<file path="config.mk">
export PLATFORM = asap7
export DESIGN_NAME = mem_arbiter
export DESIGN_NICKNAME = d
export VERILOG_FILES = /design/src/rtl/mem_arbiter.sv
export SDC_FILE = /design/constraint.sdc
export NUM_CORES = 1
export LEC_CHECK = 0
export ABC_AREA = 1
export BUFFER_PORTS_ARGS = -buffer_cell BUFx4_ASAP7_75t_R
export CAP_MARGIN = 20
export CELL_PAD_IN_SITES_DETAIL_PLACEMENT = 1
export CELL_PAD_IN_SITES_GLOBAL_PLACEMENT = 1
export CORE_UTILIZATION = 30
export CORNER = TC
export DETAILED_ROUTE_END_ITERATION = 10
export GPL_ROUTABILITY_DRIVEN = 0
export PLACE_DENSITY_LB_ADDON = 0.1
export RECOVER_POWER = 100
export SLEW_MARGIN = 40
export SYNTH_ARGS = -nofsm -noshare
export SYNTH_HDL_FRONTEND = slang
export SYNTH_SLANG_ARGS = --single-unit
</file>
<file path="constraint.sdc">
# times in ps, capacitances in fF
create_clock -name clk -period 240 [get_ports clk]
set_input_delay 24 -clock clk [delete_from_list [all_inputs] [get_ports clk]]
set_output_delay 24 -clock clk [all_outputs]
set_load 1 [all_outputs]
</file>
<file path="src/rtl/mem_arbiter.sv">
// Shares one memory port between instruction fetch and data access, data first once the instruction is held.
// Latency: request combinational in IDLE; hold valid one cycle after the memory response pulse.
// Backpressure: request re-presented unchanged while m_req_ready=0; one transaction outstanding at a time.
module mem_arbiter #(
  parameter int XLEN = 32
) (
  input  logic            clk,
  input  logic            rst,
  input  logic            i_req_valid,
  input  logic [XLEN-1:0] i_req_addr,
  output logic            i_resp_valid,
  output logic [XLEN-1:0] i_resp_data,
  input  logic            d_req_valid,
  input  logic [XLEN-1:0] d_req_addr,
  input  logic            d_req_fcn,
  input  logic [2:0]      d_req_typ,
  input  logic [XLEN-1:0] d_req_data,
  output logic            d_resp_valid,
  output logic [XLEN-1:0] d_resp_data,
  input  logic            retire,
  output logic            m_req_valid,
  input  logic            m_req_ready,
  output logic [XLEN-1:0] m_req_addr,
  output logic [XLEN-1:0] m_req_data,
  output logic            m_req_fcn,
  output logic [2:0]      m_req_typ,
  input  logic            m_resp_valid,
  input  logic [XLEN-1:0] m_resp_data
);

  localparam logic [2:0] MT_WU = 3'd7;

  typedef enum logic [1:0] {IDLE, I_WAIT, D_WAIT} state_t;

  state_t          state_q, state_d;
  logic            i_hold_vld_q, i_hold_vld_d;
  logic [XLEN-1:0] i_hold_dat_q, i_hold_dat_d;
  logic            d_hold_vld_q, d_hold_vld_d;
  logic [XLEN-1:0] d_hold_dat_q, d_hold_dat_d;
  // High in the cycle right after reset so no request escapes before the core settles.
  logic            rst_dly_q;

  logic sel_d;
  logic sel_i;
  logic can_issue;

  // Request selection, memory-port drive, next-state and hold updates.
  always_comb begin
    state_d      = state_q;
    i_hold_vld_d = i_hold_vld_q;
    i_hold_dat_d = i_hold_dat_q;
    d_hold_vld_d = d_hold_vld_q;
    d_hold_dat_d = d_hold_dat_q;
    m_req_valid  = 1'b0;
    m_req_addr   = '0;
    m_req_data   = '0;
    m_req_fcn    = 1'b0;
    m_req_typ    = 3'd0;

    can_issue = (state_q == IDLE) && !rst && !rst_dly_q;
    // A data access belongs to the held instruction, so it waits for that hold.
    sel_d = can_issue && d_req_valid && i_hold_vld_q && !d_hold_vld_q;
    sel_i = can_issue && !sel_d && i_req_valid && !i_hold_vld_q;

    if (sel_d) begin
      m_req_valid = 1'b1;
      m_req_addr  = d_req_addr;
      m_req_data  = d_req_data;
      m_req_fcn   = d_req_fcn;
      m_req_typ   = d_req_typ;
    end else if (sel_i) begin
      m_req_valid = 1'b1;
      m_req_addr  = i_req_addr;
      m_req_typ   = MT_WU;
    end

    unique case (state_q)
      IDLE: begin
        if (m_req_valid && m_req_ready) begin
          state_d = sel_d ? D_WAIT : I_WAIT;
        end
      end
      I_WAIT: begin
        if (m_resp_valid) begin
          state_d      = IDLE;
          i_hold_vld_d = 1'b1;
          i_hold_dat_d = m_resp_data;
        end
      end
      D_WAIT: begin
        if (m_resp_valid) begin
          state_d      = IDLE;
          d_hold_vld_d = 1'b1;
          d_hold_dat_d = m_resp_data;
        end
      end
      default: state_d = IDLE;
    endcase

    // Retire only counts once an instruction is held; data words are kept for debug visibility.
    if (retire && i_hold_vld_q) begin
      i_hold_vld_d = 1'b0;
      d_hold_vld_d = 1'b0;
    end
  end

  // State and hold registers with synchronous reset.
  always_ff @(posedge clk) begin
    if (rst) begin
      state_q      <= IDLE;
      i_hold_vld_q <= 1'b0;
      i_hold_dat_q <= '0;
      d_hold_vld_q <= 1'b0;
      d_hold_dat_q <= '0;
      rst_dly_q    <= 1'b1;
    end else begin
      state_q      <= state_d;
      i_hold_vld_q <= i_hold_vld_d;
      i_hold_dat_q <= i_hold_dat_d;
      d_hold_vld_q <= d_hold_vld_d;
      d_hold_dat_q <= d_hold_dat_d;
      rst_dly_q    <= 1'b0;
    end
  end

  assign i_resp_valid = i_hold_vld_q;
  assign i_resp_data  = i_hold_dat_q;
  assign d_resp_valid = d_hold_vld_q;
  assign d_resp_data  = d_hold_dat_q;

endmodule

</file>
# Word level (Yosys, flattened, before mapping)
# Index checks and enable logic that the tools add are counted.
# word_totals
regBits	69
input_bits	139
output_inout_bits	135
wordCells	44
# op_classes
n_eq_ne	4
muxes	13
n_reduce_logical	21
# ops
op	n
32-bit 2-to-1 mux	3
1-bit logical AND	10
2-bit 2-to-1 mux	3
3-bit 2-to-1 mux	2
2-bit AND reduction	3
1-bit logical NOT	5
1-bit 2-to-1 mux	4
2-bit by 1-bit != test with 1-bit output, second input constant	2
2-bit case mux with 2 select lines	1
2-bit OR reduction	2
2-bit by 1-bit equality test with 1-bit output, second input constant	1
2-bit equality test, second input constant	1
2-bit logical NOT	1

# Longest topological paths before layout
# Gate-level depths: netlist of run 1.
# logic_depth
depth_word	15
ltp_mapped	8
ltp_nobuf	7

# Worst setup path before layout of run 1
# OpenSTA, ideal clock, no wires.
# synth_timing
path_kind	register to output
startpoint	register state_q[1]
endpoint	output port m_req_addr[24]
arrival_time_ps	195.9
t_required_ps	216.0
slack_ps	20.1
path_stages_with_launch	6
path_buffers	1
path_cell_list	DFFHQNx1 -> NAND2x1 -> NOR2x2 -> AND2x4 -> BUFx3 -> AO32x1
# synth_between
elab_chain_len	12
# synth_lines
item	line_no	source
start, declared	35	state_t state_q, state_d;
start signal, assigned	117	state_q <= state_d;
2-bit logical NOT (*)	60	can_issue = (state_q == IDLE) && !rst && !rst_dly_q;
1-bit logical AND (*) (2 in series)	60	
1-bit logical AND (3 in series)	62	sel_d = can_issue && d_req_valid && i_hold_vld_q && !d_hold_vld_q;
1-bit logical NOT	63	sel_i = can_issue && !sel_d && i_req_valid && !i_hold_vld_q;
1-bit logical AND (3 in series)	63	
32-bit 2-to-1 mux	71	end else if (sel_i) begin
32-bit 2-to-1 mux (*)	65	if (sel_d) begin
end, declared	23	output logic [XLEN-1:0] m_req_addr,
# Mark *: on every way between the ends. The rest lies on a longest branch, timed or not.

# Final worst setup path of run 1
# layout_timing
startpoint	register state_q[0]
endpoint	output port m_req_addr[23]
# The elaborated chain is that of the path after synthesis.

==> flow_metrics.tcl, run 1 <==
set metrics [dict create \
    cts_buffers 9 \
    worst-setup-path-type "reg2out" \
    failed_checks "negative setup slack" \
    synth.avg_cell_area_um2 0.123 \
    finalSetupTns_ps -3826 \
    grt.total_usage_pct 10.6 \
    synth_common_cells "128 x OA21x2, 73 x INVx1, 69 x DFFHQNx1, 33 x AND3x1, 32 x AO32x1" \
    finalWorstSetupSlack_ps -59.1 \
    synth.distinct_cells 23 \
    critPathMaxStageDelay_ps 63 \
    num_rows 47 \
    die_area_um2 219 \
    skew_ps 3.92 \
    cts_max_path_buffers 2 \
    synth_area_um2 49.1 \
    portBuffers 273 \
    clk_transition_reported_paths_ps 26 \
    syn_inst 401 \
    yosysMostFrequentCell "OA21x2" \
    cp_max_fo 16 \
    drc 0 \
    final_antenna_net_count 0 \
    grt_max_degree 65 \
    synthArstFlopShare_pct 0 \
    cp.buffers_inverters 2 \
    vias_per_cell 6.49 \
    final_core_util_pct 53.2 \
    h-tree-depth 3 \
    p_per_area_nw_per_um2 9520 \
    first_pass_iters 4 \
    ys_top_cells_by_area "DFFHQNx1 41%, OA21x2 27%, AO32x1 7.6%" \
    grt_pass1_vias 5048 \
    die_width_um 14.8 \
    fin_crit_sh_pct 125 \
    cp_top_family "flip-flops" \
    fin_nets 856 \
    rsz0062_at_grt "true" \
    hold_path.class "in2reg" \
    dpl_cell_area_um2 79.0 \
    wire_per_inst_um 2.43 \
    multiInputGateArea_um2 23.5 \
    hold_violations 0 \
    relSlewSlack_pct 53.3 \
    clock-root-buffer "BUFx4" \
    route.vias.total 5288 \
    status "finished with violations" \
    tightest_slew_ps 150 \
    cts.sinks 69 \
    yosysSeqAreaShare_pct 40.9 \
    grt_pass1_wl_mm 2.84 \
    wirelength_mm 1.98 \
    syn_nets 540 \
    maxCapViolations 0 \
    synth_top_area_share_pct 40.9 \
    synth_seq_cells 69 \
    cp_cell_sequence "NAND2x2 > NOR2x2 > BUFx10 > AO32x1 > BUFx4" \
    start_util_pct 30.4 \
    whs_ps 5.06 \
    yosys.area.top_type "DFFHQNx1" \
    n_antenna_cell 0 \
    endpoint_kind "primary output" \
    drtIter0Drc 107 \
    cp.required_ps 216 \
    final_cell_area_um2 86.0 \
    vdd_ir_drop_max_mv 3.38 \
    post-layout-total-power_w 0.000819 \
    cts_tree "done" \
    finalSetupViolCount 93 \
    synthFlopType "DFFHQNx1" \
    grt.overflow.total 0 \
    core-area_um2 162 \
    fmax_mhz 3340 \
    die_h_um 14.8 \
    crit_slowest_cell "DFFHQNx1" \
    crit_arrival_ps 275 \
    fillers 1197 \
    dp_hpwl_mm 1.43 \
    yosys_warnings 1 \
    drv_slew 0 \
    layout-drive-gt1-share_pct 69.2 \
    fin_crit_ps 299 \
    regArea_um2 20.1 \
    crit_path_start_kind "flop" \
    pin_count 274 \
    insertion_delay_ps 63 \
    area_delta_synth_final_pct 75.0 \
    leakagePower_nw 108 \
]
-- area by class of cell --
| class | instances | share of cell area (%) |
|---|---|---|
| repair buffers | 336 | 39.6 |
| inverters | 77 | 4.07 |
| clock inverters | 3 | 0.322 |
| well taps | 94 | 3.19 |
| multi-input cells | 224 | 27.4 |
| clock buffers | 12 | 2.05 |
| flip-flops and latches | 69 | 23.4 |
-- power breakdown --
| group | total (W) | leakage (nW) | switching (W) | internal (W) |
|---|---|---|---|---|
| Clock | 0.000281 | 2.74 | 0.000130 | 0.000150 |
| Sequential | 0.000356 | 15.2 | 0.00000319 | 0.000353 |
| Combinational | 0.000182 | 90.5 | 0.0000657 | 0.000116 |
-- cell usage in the layout (no fill, tap or decap) --
| cell | n |
|---|---|
| AO21x1 | 4 |
| AND2x4 | 4 |
| NAND3x1 | 2 |
| AND3x1 | 33 |
| DFFHQNx1 | 69 |
| BUFx4 | 261 |
| INVx1 | 72 |
| BUFx2 | 44 |
| OR3x1 | 2 |
| OA21x2 | 128 |
| INVx2 | 2 |
| AND2x2 | 3 |
| BUFx24 | 1 |
| NOR3x2 | 1 |
| INVx4 | 1 |
| NOR2x2 | 2 |
| BUFx10 | 4 |
| BUFx3 | 6 |
| NAND2x2 | 3 |
| INVx5 | 2 |
| NOR2x1 | 1 |
| AND2x6 | 1 |
| BUFx16f | 1 |
| NAND2x1 | 1 |
| OAI21x1 | 2 |
| AOI21x1 | 4 |
| AND3x2 | 1 |
| INVx3 | 3 |
| BUFx4f | 22 |
| AO32x1 | 32 |
| BUFx6f | 9 |
-- worst reg2reg max path, stage by stage, from the launching register on --
cell      delay, ps
DFFHQNx1         65
BUFx3            30
INVx4            11
NAND2x2           8
NOR2x1           33
BUFx6f           34
OA21x2           29
OA21x2           22
-- routing by layer --
metal	track usage, %	routed length (um)	vias up
M1	-	-	2001
M2	22.1	758	2711
M3	20.7	873	419
M4	5.17	233	157
M5	3.90	113	0
M6	0	0	0
M7	0	0	-
-- repair_timing --
item / CTS / global route
endpoints found under the setup margin: 69 / 123
hold buffers: 36 / 3
setup buffers: 3 / 3
pin swaps: 10 / 3
cloned: 7 / 3
endpoints found under the hold margin: 69 / 4
resized for setup: 36 / 6
-- cells by family (layout without fill, tap and decap cells) --
group	count (synthesis)	after routing	share of synthesized area, %
compound gates	170	170	36.3
buf+inv	113	428	12.7
flops	69	69	40.9
simple gates	49	54	10.0
-- stage by stage --
step | setup WS, ps | std cells
after global routing | -72.6 | 815
after CTS | -60.0 | 810
after floorplan | 20.1 | 401
after detailed placement | 3.12 | 749
after global placement | 8.82 | 749
final | -59.1 | 815
-- sequential cells by signal, summed over array words and instances (netlist names) --
register      count
i_resp_valid      1
d_resp_valid      1
rst_dly_q         1
state_q           2
i_resp_data      32
d_resp_data      32
-- path summary, 6_finish.rpt --
path                                startpoint         endpoint  slack [ps]  cells past startpoint
worst max-delay path                state_q[0]   m_req_addr[23]         -59                      5
worst max register to register      state_q[1]  d_resp_data[17]          -3                      7
worst min-delay path            m_resp_data[4]   i_resp_data[4]           5                      3
worst min register to register    d_resp_valid     d_resp_valid          60                      1
Power figures use the tool's default switching activity.
==> inputs of run 2 (changes only) <==
--- a/config.mk
+++ b/config.mk
@@ -12,6 +12,7 @@
 export CELL_PAD_IN_SITES_GLOBAL_PLACEMENT = 1
 export CORE_UTILIZATION = 30
 export CORNER = TC
+export CTS_BUF_LIST = BUFx16f_ASAP7_75t_R
 export DETAILED_ROUTE_END_ITERATION = 10
 export GPL_ROUTABILITY_DRIVEN = 0
 export PLACE_DENSITY_LB_ADDON = 0.1
==> run 2 against run 1 <==
The run still ends with negative setup slack unresolved. Die area stayed put. Flip-flop and latch count stayed put. Largest cell class unchanged. Worst hold slack better by 1.3 ps. Critical path depth stayed put. Clock power is 61% higher.
==> flow_metrics.tcl, run 2 (synthesized netlist as in run 1, its figures left out) <==
set metrics [dict create \
    h-tree-depth 3 \
    cp_cell_sequence "NAND2x2 > NOR2x2 > BUFx10 > AO32x1 > BUFx4" \
    final_antenna_net_count 0 \
    vias_per_cell 6.57 \
    critPathMaxStageDelay_ps 60 \
    crit_path_start "state_q[1]" \
    route.vias.total 5107 \
    start_util_pct 30.4 \
    fmax_mhz 3540 \
    p_per_area_nw_per_um2 11500 \
    relSlewSlack_pct 58.0 \
    layout-drive-gt1-share_pct 67.6 \
    dpl_cell_area_um2 79.0 \
    cp-endpoint "m_req_addr[23]" \
    place_ws_ps 3.12 \
    drc 0 \
    insertion_delay_ps 50 \
    crit_slowest_cell "DFFHQNx1" \
    cts.sinks 69 \
    crit_arrival_ps 258 \
    fin_crit_sh_pct 118 \
    grt_use_m3_pct 19.8 \
    vdd_ir_drop_max_mv 4.30 \
    skew_ps 4.56 \
    layout_commonest_cell "BUFx4" \
    n_antenna_cell 0 \
    fin_crit_ps 282 \
    grt.overflow.total 0 \
    cp_max_fo 16 \
    finalWorstSetupSlack_ps -42.3 \
    clock-root-buffer "BUFx16f" \
    die_area_um2 219 \
    fillers 1174 \
    area_delta_synth_final_pct 75.3 \
    endpoint_kind "primary output" \
    drv_slew 0 \
    finalSetupTns_ps -2523 \
    rr_startpoint "state_q[0]" \
    post-layout-total-power_w 0.000989 \
    cp.required_ps 216 \
    first_pass_iters 3 \
    pin_count 274 \
    grt_pass1_vias 4902 \
    drtIter0Drc 112 \
    fin_nets 818 \
    regArea_um2 20.1 \
    hold_path.class "in2reg" \
    multiInputGateArea_um2 23.7 \
    finalSetupViolCount 101 \
    die_width_um 14.8 \
    hold_depth 2 \
    rrSetupSlack_ps -9 \
    grt_pass1_wl_mm 2.79 \
    core-area_um2 162 \
    cts_tree "done" \
    grt_use_m2_pct 21.7 \
    m3WireLength_um 848 \
    route.m4.wl_um 232 \
    status "finished with violations" \
    grt_util_m4_pct 5.44 \
    tightest_slew_ps 135 \
    num_rows 47 \
    reg2reg_to "d_resp_data[13]" \
    rr_worst_depth 7 \
    grt.total_usage_pct 10.4 \
    maxCapViolations 0 \
    rsz0062_at_grt "true" \
    crit_path_start_kind "flop" \
    drt-m2-wl_um 728 \
    die_h_um 14.8 \
    dp_hpwl_mm 1.43 \
    leakagePower_nw 112 \
    hold_violations 0 \
    failed_checks "negative setup slack" \
    mostFrequentLayoutCells "220 x BUFx4, 128 x OA21x2, 72 x INVx1" \
    busiest_layer "M2" \
    final_cell_area_um2 86.1 \
    cts_max_path_buffers 2 \
    wirelength_mm 1.93 \
    wire_per_inst_um 2.48 \
    portBuffers 273 \
    worst-setup-path-type "reg2out" \
    grt_max_degree 65 \
    cts_buffers 9 \
    clk_transition_reported_paths_ps 11 \
]
-- run 2: changes by cell type in the layout (fill, tap and decap cells not counted) --
cell / before / now
BUFx2: 44 / 1
BUFx4: 261 / 220
BUFx4f: 22 / 55
BUFx16f: 1 / 11
BUFx12f: 0 / 4
INVx2: 2 / 6
BUFx10: 4 / 1
INVx3: 3 / 1
AND3x2: 1 / 0
AND3x4: 0 / 1
BUFx24: 1 / 0
BUFx6f: 9 / 10
NOR2x1: 1 / 0
NOR2x2: 2 / 3
-- run 2: power by group --
group / internal, W / switching [W]
clock network: 0.000293 / 0.000159
registers: 0.000360 / 0.00000335
logic: 0.000111 / 0.0000637
total: 0.000764 / 0.000226
-- run 2: critical path, delay by kind of cell, from the launching register on --
family / cells / cell delay, ps
buffers and inverters: 2 / 60
DFF: 1 / 60
and+or+nand+nor: 2 / 54
AOI/OAI and AO/OA: 1 / 31
-- run 2: what timing repair did --
item                                    in CTS  in global routing
gates cloned                                 7                  4
hold buffers                                 1                  0
pin swaps                                   10                  5
hold endpoints to repair                     3                  0
gates resized for setup                     37                 55
endpoints found under the setup margin      69                117
setup buffers                                2                  1
-- run 2: how the worst min path moves through the flow --
| stage | from | endpoint | slack [ps] |
|---|---|---|---|
| 2_1_floorplan | rst | rst_dly_q | 13 |
| 3_3_place_gp | rst | rst_dly_q | 43 |
| 3_5_place_dp | rst | rst_dly_q | 43 |
| 4_1_cts | m_resp_data[3] | d_resp_data[3] | 4 |
| 5_1_grt | m_resp_data[3] | d_resp_data[3] | 4 |
| 6_report | m_resp_data[25] | i_resp_data[25] | 6 |
-- run 2: cell type report --
| cell class | count | area share [%] |
|---|---|---|
| clock buffers | 10 | 3.72 |
| repair buffers | 298 | 37.7 |
| flip-flops and latches | 69 | 23.4 |
| well taps | 94 | 3.18 |
| inverters | 77 | 4.03 |
| multi-input cells | 224 | 27.5 |
| clock inverters | 5 | 0.457 |
-- run 2: through the flow --
stage                     hold slack (ps)  util, %  cells
after CTS                            3.51     52.4    774
after floorplan                      13.4        -    401
after detailed placement             43.3     48.8    749
after global routing                 3.92     53.3    777
final                                6.40     53.3    777
after global placement               42.8     48.8    749
-- run 2: routing by layer --
metal / share of wire, % / vias up
M1: - / 1925
M6: 0 / 0
M7: 0 / -
M5: 6.1 / 0
M3: 44 / 382
M2: 38 / 2645
M4: 12 / 155
==> inputs of run 3 (changes only) <==
==> constraint.sdc (replaced) <==
# times in ps, capacitances in fF
create_clock -name clk -period 317 [get_ports clk]
set_input_delay 31.7 -clock clk [delete_from_list [all_inputs] [get_ports clk]]
set_output_delay 31.7 -clock clk [all_outputs]
set_load 1 [all_outputs]
==> run 3 against run 2 <==
The flow now finishes without violations. Die area did not move. Worst hold slack got worse by 4.4 ps. Wire length fell by 4.6%.
==> flow_metrics.tcl, run 3 (synthesized netlist as in run 1, its figures left out) <==
set metrics [dict create \
    fin_nets 799 \
    grt_use_m3_pct 19.2 \
    route.m4.wl_um 229 \
    hold_violations 0 \
    fmax_mhz 3260 \
    postCtsHoldBufs 0 \
    drc 0 \
    dp.cells 741 \
    grt_use_m2_pct 20.1 \
    clock-root-buffer "BUFx16f" \
    grt_max_degree 65 \
    m3WireLength_um 811 \
    dp_hpwl_mm 1.45 \
    finalSetupViolCount 0 \
    cp_max_fo 35 \
    busiest_layer "M2" \
    first_pass_iters 2 \
    fillers 1146 \
    hold_depth 1 \
    h-tree-depth 3 \
    die_area_um2 219 \
    worst-setup-path-type "reg2out" \
    wirelength_mm 1.84 \
    grt_pass1_vias 4882 \
    relSlewSlack_pct 42.4 \
    finalWorstSetupSlack_ps 10.5 \
    die_width_um 14.8 \
    whs_ps 2.01 \
    post-layout-total-power_w 0.000745 \
    cts.sinks 69 \
    place_ws_ps 44.0 \
    grt.total_usage_pct 9.96 \
    final_antenna_net_count 0 \
    crit_path_start_kind "flop" \
    maxCapViolations 0 \
    endpoint_kind "primary output" \
    fin_crit_ps 307 \
    wire_per_inst_um 2.42 \
    regArea_um2 20.1 \
    cp.required_ps 285 \
    vdd_ir_drop_max_mv 3.73 \
    num_rows 47 \
    route.vias.total 4936 \
    drtIter0Drc 111 \
    drt-m2-wl_um 674 \
    cts_max_path_buffers 2 \
    area_delta_synth_final_pct 65.9 \
    n_antenna_cell 0 \
    portBuffers 273 \
    crit_arrival_ps 275 \
    cts_buffers 9 \
    hold_path.class "in2reg" \
    status "finished, final reports clean" \
    multiInputGateArea_um2 22.7 \
    drv_slew 0 \
    layout-drive-gt1-share_pct 65.9 \
    mostFrequentLayoutCells "273 x BUFx4, 128 x OA21x2, 75 x INVx1" \
    grt_pass1_wl_mm 2.70 \
    leakagePower_nw 102 \
    layout_commonest_cell "BUFx4" \
    clk_transition_reported_paths_ps 11 \
    start_util_pct 30.4 \
    insertion_delay_ps 46 \
    grt_util_m4_pct 5.35 \
    pin_count 274 \
    skew_ps 3.39 \
    core-area_um2 162 \
    fin_crit_sh_pct 96.7 \
    cts_tree "done" \
    rr_worst_depth 7 \
    vias_per_cell 6.50 \
    die_h_um 14.8 \
    tightest_slew_ps 184 \
    grt.overflow.total 0 \
    p_per_area_nw_per_um2 9130 \
    instances_no_fill 759 \
]
==> run 3: power by group <==
part / switching (W) / internal [W]
logic: 0.0000431 / 0.0000756
clock network: 0.000126 / 0.000226
registers: 0.00000262 / 0.000272
total: 0.000171 / 0.000573
==> run 3: area by class of cell <==
cell class | instances | share of cell area (%)
clock buffers | 10 | 3.93
clock inverters | 6 | 0.662
inverters | 77 | 4.17
multi-input cells | 219 | 27.8
flip-flops and latches | 69 | 24.7
well taps | 94 | 3.36
repair buffers | 284 | 35.4
==> run 3: layer usage <==
metal  part of all wire [%]  up-vias
M7                        0        -
M3                       44      356
M2                       37     2548
M4                       12      149
M6                        0        0
M5                      6.7        0
M1                        -     1883
==> run 3: what timing repair did <==
action | 4_1_cts | 5_1_grt
gates resized for setup | 2 | 2
setup buffers | 0 | 2
setup endpoints to repair | 5 | 32
==> run 3: worst paths after layout <==
path | start | end | slack, ps
worst max-delay path | state_q[1] | m_req_addr[3] | 10
worst min-delay path | rst | rst_dly_q | 2
worst max register to register | state_q[1] | d_resp_data[15] | 27
worst min register to register | d_resp_valid | d_resp_valid | 53
==> run 3: worst max-delay path, cell delays in order (launching register included) <==
cell	delay, ps
DFFHQNx1	62
NAND2x1	30
NOR2x2	23
AND2x4	37
AO32x1	43
BUFx4	27
==> run 3: stage by stage <==
stage	setup TNS [ps]	util, %	instance area (um^2)
2_1_floorplan	0	-	49.1
3_3_place_gp	0	48.1	77.8
3_5_place_dp	0	48.1	77.8
4_1_cts	0	50.4	81.6
5_1_grt	-5.91	50.4	81.5
6_report	0	50.4	81.5
